`config.mk`:
```
export PLATFORM = ihp-sg13g2
export DESIGN_NAME = io_pin_conditioner
export DESIGN_NICKNAME = d
export VERILOG_FILES = /design/src/rtl/io_pin_conditioner.sv
export SDC_FILE = /design/constraint.sdc
export NUM_CORES = 1
export LEC_CHECK = 0
export ABC_AREA = 0
export BUFFER_PORTS_ARGS = -buffer_cell sg13g2_buf_2
export CORE_MARGIN = 25
export CORE_UTILIZATION = 51
export CTS_CLUSTER_SIZE = 8
export DETAILED_ROUTE_END_ITERATION = 7
export PLACE_DENSITY_LB_ADDON = 0.12
export SLEW_MARGIN = 20
export SYNTH_ARGS = -nofsm -noshare
export SYNTH_HDL_FRONTEND = slang
export SYNTH_SLANG_ARGS = --single-unit
```
`constraint.sdc`:
```
create_clock -name clk -period 2.62 [get_ports clk]
set_input_delay 0 -clock clk [delete_from_list [all_inputs] [get_ports clk]]
set_output_delay 0 -clock clk [all_outputs]
set_load 0.02 [all_outputs]
```
`src/rtl/io_pin_conditioner.sv`:
```
// io_pin_conditioner: pad-side synchroniser, debouncer and output register
// stage sitting directly in front of io_filter.
module io_pin_conditioner #(
  parameter int IO_PINS       = 16,
  parameter int SYNC_STAGES   = 2,
  parameter int DEBOUNCE_BITS = 4
) (
  input  logic                     clk,
  input  logic                     rst,
  input  logic [DEBOUNCE_BITS-1:0] debounce_limit,
  input  logic [IO_PINS-1:0]       pin_dir,
  input  logic [IO_PINS-1:0]       io_in,
  output logic [IO_PINS-1:0]       io_out,
  output logic [IO_PINS-1:0]       io_oeb,
  output logic [IO_PINS-1:0]       filt_data_in,
  input  logic [IO_PINS-1:0]       filt_data_out
);

  typedef logic [DEBOUNCE_BITS-1:0] cnt_t;

  logic [SYNC_STAGES-1:0][IO_PINS-1:0] sync_q;
  logic [SYNC_STAGES-1:0][IO_PINS-1:0] sync_d;
  logic [IO_PINS-1:0]                  syn;

  logic [IO_PINS-1:0]       stable_q;
  logic [IO_PINS-1:0]       stable_d;
  cnt_t [IO_PINS-1:0]       cnt_q;
  cnt_t [IO_PINS-1:0]       cnt_d;

  logic [IO_PINS-1:0]       io_out_q;
  logic [IO_PINS-1:0]       io_out_d;
  logic [IO_PINS-1:0]       io_oeb_q;
  logic [IO_PINS-1:0]       io_oeb_d;

  // Shift every pad through the chain; stage 0 takes the raw pads.
  always_comb begin
    sync_d = {sync_q[SYNC_STAGES-2:0], io_in};
  end

  assign syn = sync_q[SYNC_STAGES-1];

  // Synchroniser flops, cleared to 0 on reset.
  always_ff @(posedge clk or posedge rst) begin
    if (rst) begin
      sync_q <= '0;
    end else begin
      sync_q <= sync_d;
    end
  end

  // Per-pin debounce: accept a new level only after it outlasts the limit.
  always_comb begin
    stable_d = stable_q;
    cnt_d    = cnt_q;
    for (int i = 0; i < IO_PINS; i++) begin
      if (pin_dir[i]) begin
        cnt_d[i] = '0;
      end else if (syn[i] == stable_q[i]) begin
        cnt_d[i] = '0;
      end else if (cnt_q[i] < debounce_limit) begin
        cnt_d[i] = cnt_q[i] + cnt_t'(1);
      end else begin
        stable_d[i] = syn[i];
        cnt_d[i]    = '0;
      end
    end
  end

  // Debounce state: accepted level plus per-pin stability counter.
  always_ff @(posedge clk or posedge rst) begin
    if (rst) begin
      stable_q <= '0;
      cnt_q    <= '0;
    end else begin
      stable_q <= stable_d;
      cnt_q    <= cnt_d;
    end
  end

  // Output data follows io_filter; enable is active-low of pin_dir.
  always_comb begin
    io_out_d = filt_data_out;
    io_oeb_d = ~pin_dir;
  end

  // Pad registers; reset leaves every pad undriven.
  always_ff @(posedge clk or posedge rst) begin
    if (rst) begin
      io_out_q <= '0;
      io_oeb_q <= '1;
    end else begin
      io_out_q <= io_out_d;
      io_oeb_q <= io_oeb_d;
    end
  end

  assign filt_data_in = stable_q;
  assign io_out       = io_out_q;
  assign io_oeb       = io_oeb_q;

endmodule

```
`ihp-sg13g2_excerpts/config.mk`:
```
# Excerpt of ihp-sg13g2/config.mk
# A value set with ?= is a default, which the design's own settings replace.
export DONT_USE_CELLS += \
sg13g2_lgcp_1 \
sg13g2_sighold \
sg13g2_slgcp_1 \
sg13g2_dfrbp_2
export IO_PLACER_V ?= Metal2
export IO_PLACER_H ?= Metal3
export MIN_ROUTING_LAYER    ?= Metal2
export MAX_ROUTING_LAYER    ?= Metal5
```
`ihp-sg13g2_excerpts/tech.lef`:
```
# Excerpt of ihp-sg13g2/lef/sg13g2_tech.lef
LAYER Metal1
  TYPE ROUTING ;
  DIRECTION HORIZONTAL ;
  PITCH 0.42 ;
  WIDTH 0.16 ;
END Metal1
LAYER Metal2
  TYPE ROUTING ;
  DIRECTION VERTICAL ;
  PITCH 0.48 ;
  WIDTH 0.20 ;
END Metal2
LAYER Metal3
  TYPE ROUTING ;
  DIRECTION HORIZONTAL ;
  PITCH 0.42 ;
  WIDTH 0.20 ;
END Metal3
LAYER Metal4
  TYPE ROUTING ;
  DIRECTION VERTICAL ;
  PITCH 0.48 ;
  WIDTH 0.20 ;
END Metal4
LAYER Metal5
  TYPE ROUTING ;
  DIRECTION HORIZONTAL ;
  PITCH 0.42 ;
  WIDTH 0.20 ;
END Metal5
# Excerpt of ihp-sg13g2/lef/sg13g2_stdcell.lef
SITE CoreSite
  CLASS CORE ;
  SIZE 0.48 BY 3.78 ;
END CoreSite
```
`ihp-sg13g2_excerpts/setRC.tcl`:
```
# Excerpt of ihp-sg13g2/setRC.tcl
# Resistance in kohm and capacitance in pF, per um of wire. Final timing uses extracted values instead.
set_layer_rc -layer Metal2 -resistance 2.53519E-03 -capacitance 1.69121E-04
set_layer_rc -layer Metal3 -resistance 1.54329E-03 -capacitance 1.82832E-04
set_layer_rc -layer Metal4 -resistance 6.31424E-04 -capacitance 1.66454E-04
set_layer_rc -layer Metal5 -resistance 6.84051E-04 -capacitance 8.57431E-05
set_wire_rc -signal -resistance 2.07259E-03 -capacitance 1.73072E-04
set_wire_rc -clock -resistance 2.48603E-03 -capacitance 1.44812E-04
```
`ihp-sg13g2_excerpts/cells.lib`:
```
/* An excerpt, not the whole library; the values are those that the flow read. It holds, for a
   selection of cell families, the type with the most instances after synthesis (run 1). Some cells
   of the worst setup path after layout (run 1) are included. Delay tables are given for some arcs
   of that path, cut to the rows and columns near its slews and loads. Further tables are examples,
   with their first few index points only. Everything else is left out. */
/* ihp-sg13g2/lib/sg13g2_stdcell_typ_1p20V_25C.lib */
library (sg13g2_stdcell_typ_1p20V_25C) {
  delay_model : table_lookup;
  capacitive_load_unit (1,pf);
  leakage_power_unit : "1pW";
  time_unit : "1ns";
  voltage_unit : "1V";
  nom_temperature : 25;
  nom_voltage : 1.2;
  operating_conditions (sg13g2_stdcell_typ_1p20V_25C) {
    process : 1;
    temperature : 25;
    voltage : 1.2;
  }
  power_lut_template (POWER_7x7ds1) {
    variable_1 : input_transition_time;
    variable_2 : total_output_net_capacitance;
  }
  lu_table_template (TIMING_DELAY_7x7ds1) {
    variable_1 : input_net_transition;
    variable_2 : total_output_net_capacitance;
  }
  power_lut_template (passive_POWER_7x1ds1) {
    variable_1 : input_transition_time;
  }
  cell (sg13g2_a21oi_1) {
    area : 9.072;
    pin (Y) {
      direction : "output";
      function : "!((A1*A2)+B1)";
      max_capacitance : 0.3;
      timing () {
        related_pin : "A1";
        timing_sense : negative_unate;
        timing_type : combinational;
        cell_fall (TIMING_DELAY_7x7ds1) {
          index_1 ("0.0966, 0.174, 0.3294");
          index_2 ("0.001, 0.0234");
          values ( \
            "0.0686326, 0.176287", \
            "0.0868663, 0.213236", \
            "0.112125, 0.271752" \
          );
        }
      }
    }
    pin (A1) {
      direction : "input";
      capacitance : 0.00301392;
    }
    pin (A2) {
      direction : "input";
      capacitance : 0.00304949;
    }
    pin (B1) {
      direction : "input";
      capacitance : 0.00287829;
    }
  }
  cell (sg13g2_dfrbpq_1) {
    area : 48.9888;
    cell_leakage_power : 510.516;
    pin (Q) {
      direction : "output";
      function : "IQ";
      max_capacitance : 0.3;
      timing () {
        related_pin : "CLK";
        timing_sense : non_unate;
        timing_type : rising_edge;
        cell_rise (TIMING_DELAY_7x7ds1) {
          index_1 ("0.0186, 0.0966, 0.174");
          index_2 ("0.001, 0.0234");
          values ( \
            "0.156312, 0.221556", \
            "0.193883, 0.259702", \
            "0.219552, 0.28525" \
          );
        }
      }
    }
    pin (CLK) {
      direction : "input";
      capacitance : 0.00276968;
      internal_power () {
        rise_power (passive_POWER_7x1ds1) {
          index_1 ("0.0186, 0.0966, 0.174");
          values ( \
            "0.0110468, 0.0106605, 0.0106869" \
          );
        }
      }
    }
    pin (D) {
      direction : "input";
      capacitance : 0.00141962;
    }
    pin (RESET_B) {
      direction : "input";
      capacitance : 0.00508666;
    }
    ff (IQ,IQN) {
      clear : "RESET_B'";
      clocked_on : "CLK";
      next_state : "D";
    }
  }
  cell (sg13g2_inv_1) {
    area : 5.4432;
    cell_leakage_power : 63.0032;
    pin (Y) {
      direction : "output";
      function : "!(A)";
      max_capacitance : 0.3;
      timing () {
        related_pin : "A";
        timing_sense : negative_unate;
        timing_type : combinational;
        cell_fall (TIMING_DELAY_7x7ds1) {
          index_1 ("0.0186, 0.0966, 0.174, 0.3294");
          index_2 ("0.001, 0.0234");
          values ( \
            "0.0198838, 0.0721482", \
            "0.0396842, 0.11785", \
            "0.0504068, 0.151895", \
            "0.0639681, 0.20284" \
          );
        }
      }
    }
    pin (A) {
      direction : "input";
      capacitance : 0.00286745;
    }
  }
  cell (sg13g2_nor3_1) {
    area : 9.072;
    cell_leakage_power : 95.0841;
    pin (Y) {
      direction : "output";
      function : "!(A+B+C)";
      max_capacitance : 0.3;
      internal_power () {
        related_pin : "C";
        rise_power (POWER_7x7ds1) {
          index_1 ("0.0186, 0.0966, 0.174");
          index_2 ("0.001, 0.0234");
          values ( \
            "0.00333837, 0.00370559", \
            "0.00318666, 0.00346449", \
            "0.00331901, 0.00340182" \
          );
        }
      }
    }
    pin (A) {
      direction : "input";
      capacitance : 0.00301098;
    }
    pin (B) {
      direction : "input";
      capacitance : 0.00302226;
    }
    pin (C) {
      direction : "input";
      capacitance : 0.00289876;
    }
  }
  cell (sg13g2_nor4_2) {
    area : 21.7728;
    pin (Y) {
      direction : "output";
      function : "!(A+B+C+D)";
      max_capacitance : 0.6;
      timing () {
        related_pin : "D";
        timing_sense : negative_unate;
        timing_type : combinational;
        cell_fall (TIMING_DELAY_7x7ds1) {
          index_1 ("0.174, 0.3294");
          index_2 ("0.001, 0.0468");
          values ( \
            "0.0596324, 0.158041", \
            "0.0744208, 0.210536" \
          );
        }
      }
    }
    pin (A) {
      direction : "input";
      capacitance : 0.00575888;
    }
    pin (B) {
      direction : "input";
      capacitance : 0.00571716;
    }
    pin (C) {
      direction : "input";
      capacitance : 0.00567206;
    }
    pin (D) {
      direction : "input";
      capacitance : 0.00553397;
    }
  }
  cell (sg13g2_o21ai_1) {
    area : 9.072;
    cell_leakage_power : 126.64;
    pin (Y) {
      direction : "output";
      function : "!((A1+A2)*B1)";
      max_capacitance : 0.3;
    }
    pin (A1) {
      direction : "input";
      capacitance : 0.00337155;
    }
    pin (A2) {
      direction : "input";
      capacitance : 0.0033406;
    }
    pin (B1) {
      direction : "input";
      capacitance : 0.00320963;
    }
  }
}
```
# Cells and area after synthesis (run 1), for the excerpt's cell types
[synth_cell_usage]
columns = ["lib_cell", "count", "total_area_um2"]
rows = [
  ["dfrbpq_1", 144, 7054.4],
  ["nor3_1", 67, 607.8],
  ["inv_1", 52, 283.0],
  ["o21ai_1", 48, 435.5],
  ["a21oi_1", 44, 399.2],
  ["nor4_2", 5, 108.9],
  ["other types (24)", 351, 3555.7],
  ["total", 711, 12444.5],
]

# Cell delays on the worst setup path of the routed design (run 1)
# Extracted parasitics: loads include the wires, and delays are computed at the effective capacitance, not at the whole load.
[layout_path_start]
path_kind = "reg2reg"
launch_clock_arrival_ns = 0.3721
[layout_arcs]
columns = ["lib_cell", "arc", "edge_in_out", "input_wire_delay_ns", "input_slew_ns", "fanout", "output_load_pF", "cell_delay_ns"]
rows = [
  ["dfrbpq_1", "CLK to Q", "rise to rise", 0.0000, 0.0289, 4, 0.0231, 0.2254],
  ["inv_1", "A to Y", "rise to fall", 0.0004, 0.1000, 4, 0.0190, 0.1035],
  ["a221oi_1", "B2 to Y", "fall to rise", 0.0001, 0.0823, 3, 0.0156, 0.2616],
  ["nor4_2", "D to Y", "rise to fall", 0.0001, 0.2525, 1, 0.0047, 0.0767],
  ["o21ai_1", "A2 to Y", "fall to rise", 0.0000, 0.0607, 4, 0.0176, 0.1940],
  ["a21oi_1", "A1 to Y", "rise to fall", 0.0003, 0.2060, 1, 0.0035, 0.1068],
]
[layout_path_end]
arrival_ns = 1.3411
t_required_ns = 2.8556
slack_ns = 1.5144

==> results of run 1 <==
[where the power goes]
group / internal [uW] / switching, uW
clock: 1830 / 773
combinational: 316 / 374
sequential: 3230 / 142
total: 5370 / 1290
[synth_stat cells (all sizes together)]
| cell type | instances |
|---|---|
| or4 | 6 |
| nor2 | 63 |
| or2 | 10 |
| nand2b | 36 |
| inv | 52 |
| nor4 | 14 |
| nand4 | 9 |
| xor2 | 21 |
| a21oi | 45 |
| nor2b | 45 |
| a221oi | 8 |
| nor3 | 68 |
| a22oi | 13 |
| nand2 | 37 |
| dfrbpq | 144 |
| o21ai | 48 |
| buf | 26 |
| and2 | 2 |
| nand3 | 19 |
| or3 | 9 |
| xnor2 | 27 |
| a21o | 9 |
[registers in the layout, indices dropped and copies added (netlist names)]
register / flops
cnt_q: 64
filt_data_in: 16
io_oeb: 16
io_out: 16
syn: 16
sync_d: 16
[per-layer routing]
metal / vias to the layer above / global-route usage / wire, um
Metal1: 2976 / - / -
Metal2: 2591 / 0.215 / 14100
Metal3: 138 / 0.107 / 9250
Metal5: - / 0 / 0
Metal4: 0 / 0.00198 / 904
[worst min path at each step]
| stage | from | end | slack (ns) | cells after the start |
|---|---|---|---|---|
| 2_1_floorplan | pin_dir[0] | io_oeb[0] | 0.03 | 0 |
| 3_3_place_gp | io_in[13] | sync_d[29] | 0.09 | 1 |
| 3_5_place_dp | filt_data_out[6] | io_out[6] | 0.09 | 1 |
| 4_1_cts | debounce_limit[1] | cnt_q[11] | 0.02 | 5 |
| 5_1_grt | debounce_limit[1] | cnt_q[7] | 0.05 | 5 |
| 6_report | debounce_limit[1] | cnt_q[11] | 0.04 | 5 |
[critical path, stage by stage (launching register included)]
cell,delay (ns)
dfrbpq_1,0.23
inv_1,0.10
a221oi_1,0.26
nor4_2,0.08
o21ai_1,0.19
a21oi_1,0.11
[layout make-up]
type / count / area, um2 / area share
inverter: 52 / 285 / 0.0181
multi-input combinational: 489 / 4820 / 0.306
clock buffer: 49 / 1500 / 0.0954
timing repair buffer: 191 / 2010 / 0.128
clock inverter: 16 / 87.1 / 0.00553
sequential: 144 / 7050 / 0.448
[through the flow]
stage / hold slack, ns / worst slack [ns] / util
final: 0.0365 / 1.51 / 0.670
after global routing: 0.0539 / 1.39 / 0.670
after CTS: 0.0153 / 1.51 / 0.670
after detailed placement: 0.0911 / 1.40 / 0.569
after global placement: 0.0911 / 1.49 / 0.569
after floorplan: 0.0322 / 1.16 / -
[cells in the final DEF, fill, tap and decap left out, types with 33 or more instances in the layout]
cell and count:
buf_1 41, a21oi_1 44, nor2_1 63, o21ai_1 48, nand2b_1 36, dlygate4sd3_1 49
nor3_1 67, dfrbpq_1 144, buf_8 33, buf_2 101, nor2b_1 38, inv_1 67
nand2_1 37
[kinds of logic (layout without fill, tap and decap cells)]
logic type	count (synthesis)	in the layout	synth area share
xor gates and xnor gates	48	48	0.0560
buffers and inverters	78	308	0.0462
DFF	144	144	0.567
AOI/OAI and AO/OA	123	123	0.0981
and+or+nand+nor	318	318	0.233
==> out/results.ini, run 1 <==
[floorplan]
core.rowCount=40
num_tap_cells=0
core-area_um2=23500
die_h_um=206
fp.dieW_um=206
die_area_um2=42500
pin_count=102
start_util=0.529

[clock_tree]
cts_tree=built
cts_root_buf=buf_8
cts_setup_buffers=0
ctsHoldBuffers=49
cts_buffer_depth=3
post_cts_resized=0
clk_latency_ns=0.37
clkSinkCount=144
path_clk_slew_ns=0.03
cts_made_buffers=49
cts_max_level=5

[worst_setup_path]
critPathCaptureType=register
startpoint_type=register
reg2regPathDepth=5
path_max_fanout=4
cp.arrival_ns=1.34
reg2reg_to=filt_data_in[12]
cp-endpoint=filt_data_in[12]
r2r_slack_ns=1.51
required_ns=2.86
timing.rr.start=cnt_q[49]
startpoint=cnt_q[49]
critPathKind=register to register

[placed_design]
port_buffers=101
dp_cells=827
dp_hpwl_um=17500
placed_area_um2=13400
gp_congestion=0.570

[global_route]
grt_max_degree=17
grt_use_total=0.0779
grt_pass1_vias=5724
grt_overflow=0
antenna_found_initial=0
grt_pass1_wl_um=38400

[yosys]
synth_area_leaders=dfrbpq_1, nor3_1, nor2_1, o21ai_1, a21oi_1
avgSynthCellArea_um2=17.5
syn_nets=765
ys.warnings.count=1
synth_top_area_frac=0.567
ys_types=30
synth_area_um2=12400
synth_top_area_cell=dfrbpq_1
synth-seq-cells=144
ys_seq_area_frac=0.567
synthCells=711

[run]
cap_violations=0

[pwr]
ir_worst_vdd_v=0.00495
p_per_area_nw_per_um2=423
power_uw=6660
leakagePower_uw=0.605

[timing]
finalHoldViolations=0
setup_tns_ns=0
worst_pin_slew_ns=0.271
fin_crit_sh=0.422
slew_violations=0
max-slew-margin-rel=0.892
layout_min_cycle_time_ns=1.11
max_freq_mhz=905
finalSetupViolCount=0
drv_fanout=1
rsz0062_at_grt=false
skew_ns=0.00615

[layout]
fillCellCount=1101
drive_above_1_share=0.175
fin_nets=981
syn2layout_area_growth_pct=26.6
layout.cells.non_filler=941
diodes=0
final_area_um2=15800

[status]
outcome=finished with violations
violations=max-fanout violations

[routing]
wl_um=24200
ant_nets=0
vias=5705
wire_per_inst_um=25.7
dr.pass1.iters=4
drtIter0Drc=350
viasPerCell=6.06
drc=0

[hold_path]
min_path_type=input pin to register

No activity file was read; power rests on OpenSTA's default activity.
==> run 2, diff against run 1 <==
- clock period: 2.62 -> 0.98 ns (I/O delays scaled with it)
==> run 2 against run 1 <==
Compared with the run above:
- the run ends with max-fanout violations, negative setup slack unresolved
- flip-flop and latch count is the same
- non-clock buffer count grew 71
- sequential power grew to 2.7 times the previous value
- sequential share of layout area shrank 2.3 points
==> out/results.ini, run 2 (synthesis gave the netlist of run 1 again) <==
[status]
outcome=finished with violations
violations=max-fanout violations, negative setup slack

[layout]
register_area_um2=7080
regMostFlops=cnt_q
layout.cells.non_filler=1012
final_common_cell=dfrbpq_1
largest_reg_flops=64
drive_above_1_share=0.250
final_area_um2=16700
multi_input_area_um2=5020
syn2layout_area_growth_pct=34.1
final_cell_mix=dfrbpq_1, buf_2, buf_1
diodes=0
final_core_util=0.709
fin_nets=1052
fillCellCount=1047

[hold_path]
min_path_type=input pin to register
hp-start=debounce_limit[1]

[worst_setup_path]
timing.rr.start=cnt_q[60]
startpoint=cnt_q[60]
critPathKind=register to register
cp_slowest_cell=dfrbpq_1
cp.arrival_ns=1.28
path_max_fanout=3
path_delay_family=simple AND/OR/NAND/NOR gates
cp_cell_sequence=nor2b_2 -> a221oi_1 -> buf_2 -> nor4_2 -> o21ai_1 -> buf_2 -> nor3_2
cp.buffers_inverters=2
slowest_delay_ns=0.18
critPathCaptureType=register
crit_path_frequent_cell=buf_2
required_ns=1.22
startpoint_type=register

[timing]
finalHoldViolations=0
max_freq_mhz=964
rsz0062_at_grt=true
layout_setup_ws_ns=-0.0572
skew_ns=0.00539
max-slew-margin-rel=0.892
slew_violations=0
layout_min_cycle_time_ns=1.04
worst_pin_slew_ns=0.271
fin_crit_sh=1.06
drv_fanout=1
finalSetupViolCount=8

[pwr]
leakagePower_uw=0.564
power_switching_uw=3620
p_int_uw=14500
p_seq_frac=0.492
p_per_area_nw_per_um2=1090
ir_worst_vdd_v=0.0141
clockPowerShare=0.385
share_comb_of_total_power=0.122
power_uw=18200
power.share.switching=0.199

[global_route]
grt.busiest_layer=Metal2
grt_max_degree=17
gr-usage-metal3=0.109
grt_pass1_wl_um=39600
antenna_found_initial=0
gr-usage-metal2=0.223
grt_pass1_vias=5840
grt_overflow=0
use_metal4=0.00146
grt_use_total=0.0802

[clock_tree]
cts_buffer_depth=3
cts_root_buf=buf_8
clkSinkCount=144
cts_max_level=5
cts_made_buffers=49
path_clk_slew_ns=0.03
cts_tree=built
clk_latency_ns=0.37

[floorplan]
start_util=0.529
die_area_um2=42500
die_h_um=206
num_tap_cells=0
fp.dieW_um=206
pin_count=102
core-area_um2=23500
core.rowCount=40

[routing]
viasPerCell=6.00
wl_um=25900
wire_per_inst_um=25.6
dr.pass1.iters=4
drc=0
drtIter0Drc=423
ant_nets=0
vias=6072

[run]
cap_violations=0

[placed_design]
dp_hpwl_um=17400
gp_congestion=0.576
dp_cells=859
placed_area_um2=13700
port_buffers=101

-- run 2: changes by cell type in the layout (fill, tap and decap cells not counted), moves of 15 or more --
cell and delta:
nor3_2 +22, dfrbpq_2 +15, nor3_1 -22, buf_2 +24, buf_1 +39, dfrbpq_1 -15
-- run 2: repair_timing --
action,CTS,global route
setup buffers,10,28
endpoints found under the hold margin,131,0
gates resized for setup,2,61
pin swaps,6,50
setup endpoints to repair,19,48
hold buffers,50,0
-- run 2: cell type report --
class / count / share of cell area
clock buffers: 49 / 0.0902
repair buffers: 262 / 0.160
clock inverters: 16 / 0.00522
flip-flops and latches: 144 / 0.424
multi-input cells: 489 / 0.301
inverters: 52 / 0.0190
-- run 2: final timing paths --
path / to / slack, ns / depth (start not counted)
worst max register to register: cnt_q[60] / -0.06 / 7
worst max-delay path: cnt_q[60] / -0.06 / 7
worst min register to register: syn[12] / 0.19 / 0
max in group asynchronous: io_oeb[10] / 0.34 / 5
worst min-delay path: filt_data_in[12] / 0.06 / 5
min in group asynchronous: cnt_q[9] / 0.33 / 4
-- run 2: metrics by stage --
step / setup TNS [ns] / hold slack, ns / setup WS, ns
detailed placement: -0.719 / 0.0912 / -0.0748
finish: -0.266 / 0.0589 / -0.0572
CTS: 0 / 0.0556 / 0.00122
global route: -1.49 / 0.0480 / -0.135
floorplan: 0 / 0.0322 / 0.0840
global placement: 0 / 0.0910 / 0.00752
-- run 2: power groups by stage --
| stage | clock, uW | sequential, uW | combinational [uW] |
|---|---|---|---|
| 6_report | 7000 | 8940 | 2220 |
| 3_3_place_gp | 0 | 8960 | 1880 |
| 2_1_floorplan | 0 | 9130 | 1020 |
| 5_1_grt | 7380 | 8990 | 2440 |
| 3_5_place_dp | 0 | 8970 | 1920 |
| 4_1_cts | 7060 | 8920 | 2080 |
-- run 2: routing by layer --
metal	up-vias	wire, um
Metal5	-	0
Metal4	0	1040
Metal3	184	9720
Metal2	2770	15200
Metal1	3118	-
-- run 2: tightest hold or removal path: cells and delay by family --
kind	cells	cell delay (ns)
buffers and inverters	1	0.11
AOI/OAI and AO/OA	4	0.28
==> run 3, diff against run 2 <==
- CORE_MARGIN: 25 -> 24
- CTS_CLUSTER_DIAMETER: default -> 30
- RECOVER_POWER: default -> 25
==> run 3 against run 2 <==
Compared with the run above:
- the run still ends with max-fanout violations, negative setup slack unresolved
- cell count grew 0.59%
- combinational power is essentially flat
- sequential share of layout area grew 0.13 points
- routed wire length grew 1.4%
- register-to-register slack gained 0.05 ns
- clock skew is essentially flat
- critical endpoint is now filt_data_in[13]
- largest power group unchanged
==> out/results.ini, run 3 (synthesis gave the netlist of run 1 again) <==
[floorplan]
die_h_um=204
pin_count=102
start_util=0.528
num_tap_cells=0
die_area_um2=41700
core.rowCount=40
core-area_um2=23600
fp.dieW_um=204

[placed_design]
dp_hpwl_um=18100
gp_congestion=0.614
port_buffers=101
dp_slack_ns=-0.0567

[layout]
largest_reg_flops=64
syn2layout_area_growth_pct=33.6
final_common_cell=dfrbpq_1
final_core_util=0.705
diodes=0
drive_above_1_share=0.220
fin_nets=1058
regMostFlops=cnt_q
final_cell_mix=dfrbpq_1, buf_1, buf_2

[worst_setup_path]
critPathKind=register to register
cp.arrival_ns=1.22
reg2regPathDepth=5
startpoint=cnt_q[54]
startpoint_type=register
critPathCaptureType=register
path_max_fanout=4
cp-endpoint=filt_data_in[13]
reg2reg_to=filt_data_in[13]
required_ns=1.22
r2r_slack_ns=-0.005
timing.rr.start=cnt_q[54]

[hold_path]
min_path_type=input pin to register

[pwr]
power.share.switching=0.199
ir_worst_vdd_v=0.115
leakagePower_uw=0.573
p_int_uw=14500
share_comb_of_total_power=0.121
power_switching_uw=3610
p_per_area_nw_per_um2=1090
p_seq_frac=0.493
clockPowerShare=0.386

[clock_tree]
clkSinkCount=144
cts_root_buf=buf_8
cts_buffer_depth=3
cts_max_level=5
cts_tree=built
path_clk_slew_ns=0.03
clk_latency_ns=0.37
cts_made_buffers=49

[timing]
setup_tns_ns=-0.00530
rsz0062_at_grt=true
worst_pin_slew_ns=0.240
skew_ns=0.00558
max-slew-margin-rel=0.904
layout_setup_ws_ns=-0.00530
drv_fanout=1
layout_min_cycle_time_ns=0.985
holdWs_ns=0.0241
fin_crit_sh=1.01
max_freq_mhz=1010
slew_violations=0
finalSetupViolCount=1
finalHoldViolations=0

[run]
cap_violations=0

[routing]
routed-wl-metal3_um=10600
ant_nets=0
dr.pass1.iters=5
wl_metal2_um=14700
wl_um=26300
wire_per_inst_um=25.8
metal4_length_um=918
drtIter0Drc=388
drc=0
vias=6148
viasPerCell=6.04

[status]
violations=max-fanout violations, negative setup slack
outcome=finished with violations

[global_route]
grt_pass1_vias=6008
antenna_found_initial=0
grt_max_degree=17
grt_overflow=0
grt_use_total=0.0830
grt_pass1_wl_um=40200

-- run 3: cell type report --
class,instances,area (um2)
Clock buffer,49,1500
Fill cell,1045,6950
Multi-Input combinational cell,489,4980
Timing Repair Buffer,268,2680
Sequential cell,144,7080
Inverter,52,308
Clock inverter,16,87.1
-- run 3: power by group through the flow --
stage | Clock [uW] | Combinational (uW) | Sequential, uW
after floorplan | 0 | 1020 | 9130
final | 7010 | 2200 | 8940
after global routing | 7340 | 2400 | 9000
after CTS | 7060 | 2110 | 8920
after detailed placement | 0 | 1970 | 8980
after global placement | 0 | 1910 | 8960
-- run 3: worst min path at each step --
| stage | from | to | slack, ns | cells after the start |
|---|---|---|---|---|
| 6_report | debounce_limit[3] | cnt_q[20] | 0.02 | 5 |
| 5_1_grt | debounce_limit[3] | cnt_q[20] | 0.03 | 5 |
| 4_1_cts | rst | io_out[12] | 0.004 | 3 |
| 3_5_place_dp | io_in[9] | sync_d[25] | 0.09 | 1 |
| 3_3_place_gp | io_in[1] | sync_d[17] | 0.09 | 1 |
| 2_1_floorplan | pin_dir[0] | io_oeb[0] | 0.03 | 0 |
-- run 3: worst max-delay path: stages (launching register included) --
cell and delay (ns):
dfrbpq_2 0.21, inv_2 0.04, a221oi_1 0.23, nor4_2 0.08
o21ai_1 0.20, a21oi_1 0.10
-- run 3: timing repair --
| action | CTS | global route |
|---|---|---|
| setup buffers | 2 | 14 |
| pin swaps | 4 | 49 |
| hold buffers | 48 | 0 |
| gates resized for setup | 3 | 50 |
| setup endpoints to repair | 8 | 40 |
| hold endpoints to repair | 128 | 0 |
-- run 3: routing by layer --
metal   global-route usage  vias to the layer above  part of all wire
Metal1                   -                     3139                 -
Metal2               0.221                     2832              0.56
Metal3               0.121                      175              0.40
Metal4            0.000842                        2             0.035
Metal5                   0                        -           0.00030
-- run 3: metrics by stage --
stage,total power (uW),instance area (um2),instances
finish,18100,16600,1018
global route,18700,16600,1018
CTS,18100,16400,1005
detailed placement,10900,14000,890
global placement,10900,14000,890
floorplan,10100,12500,711
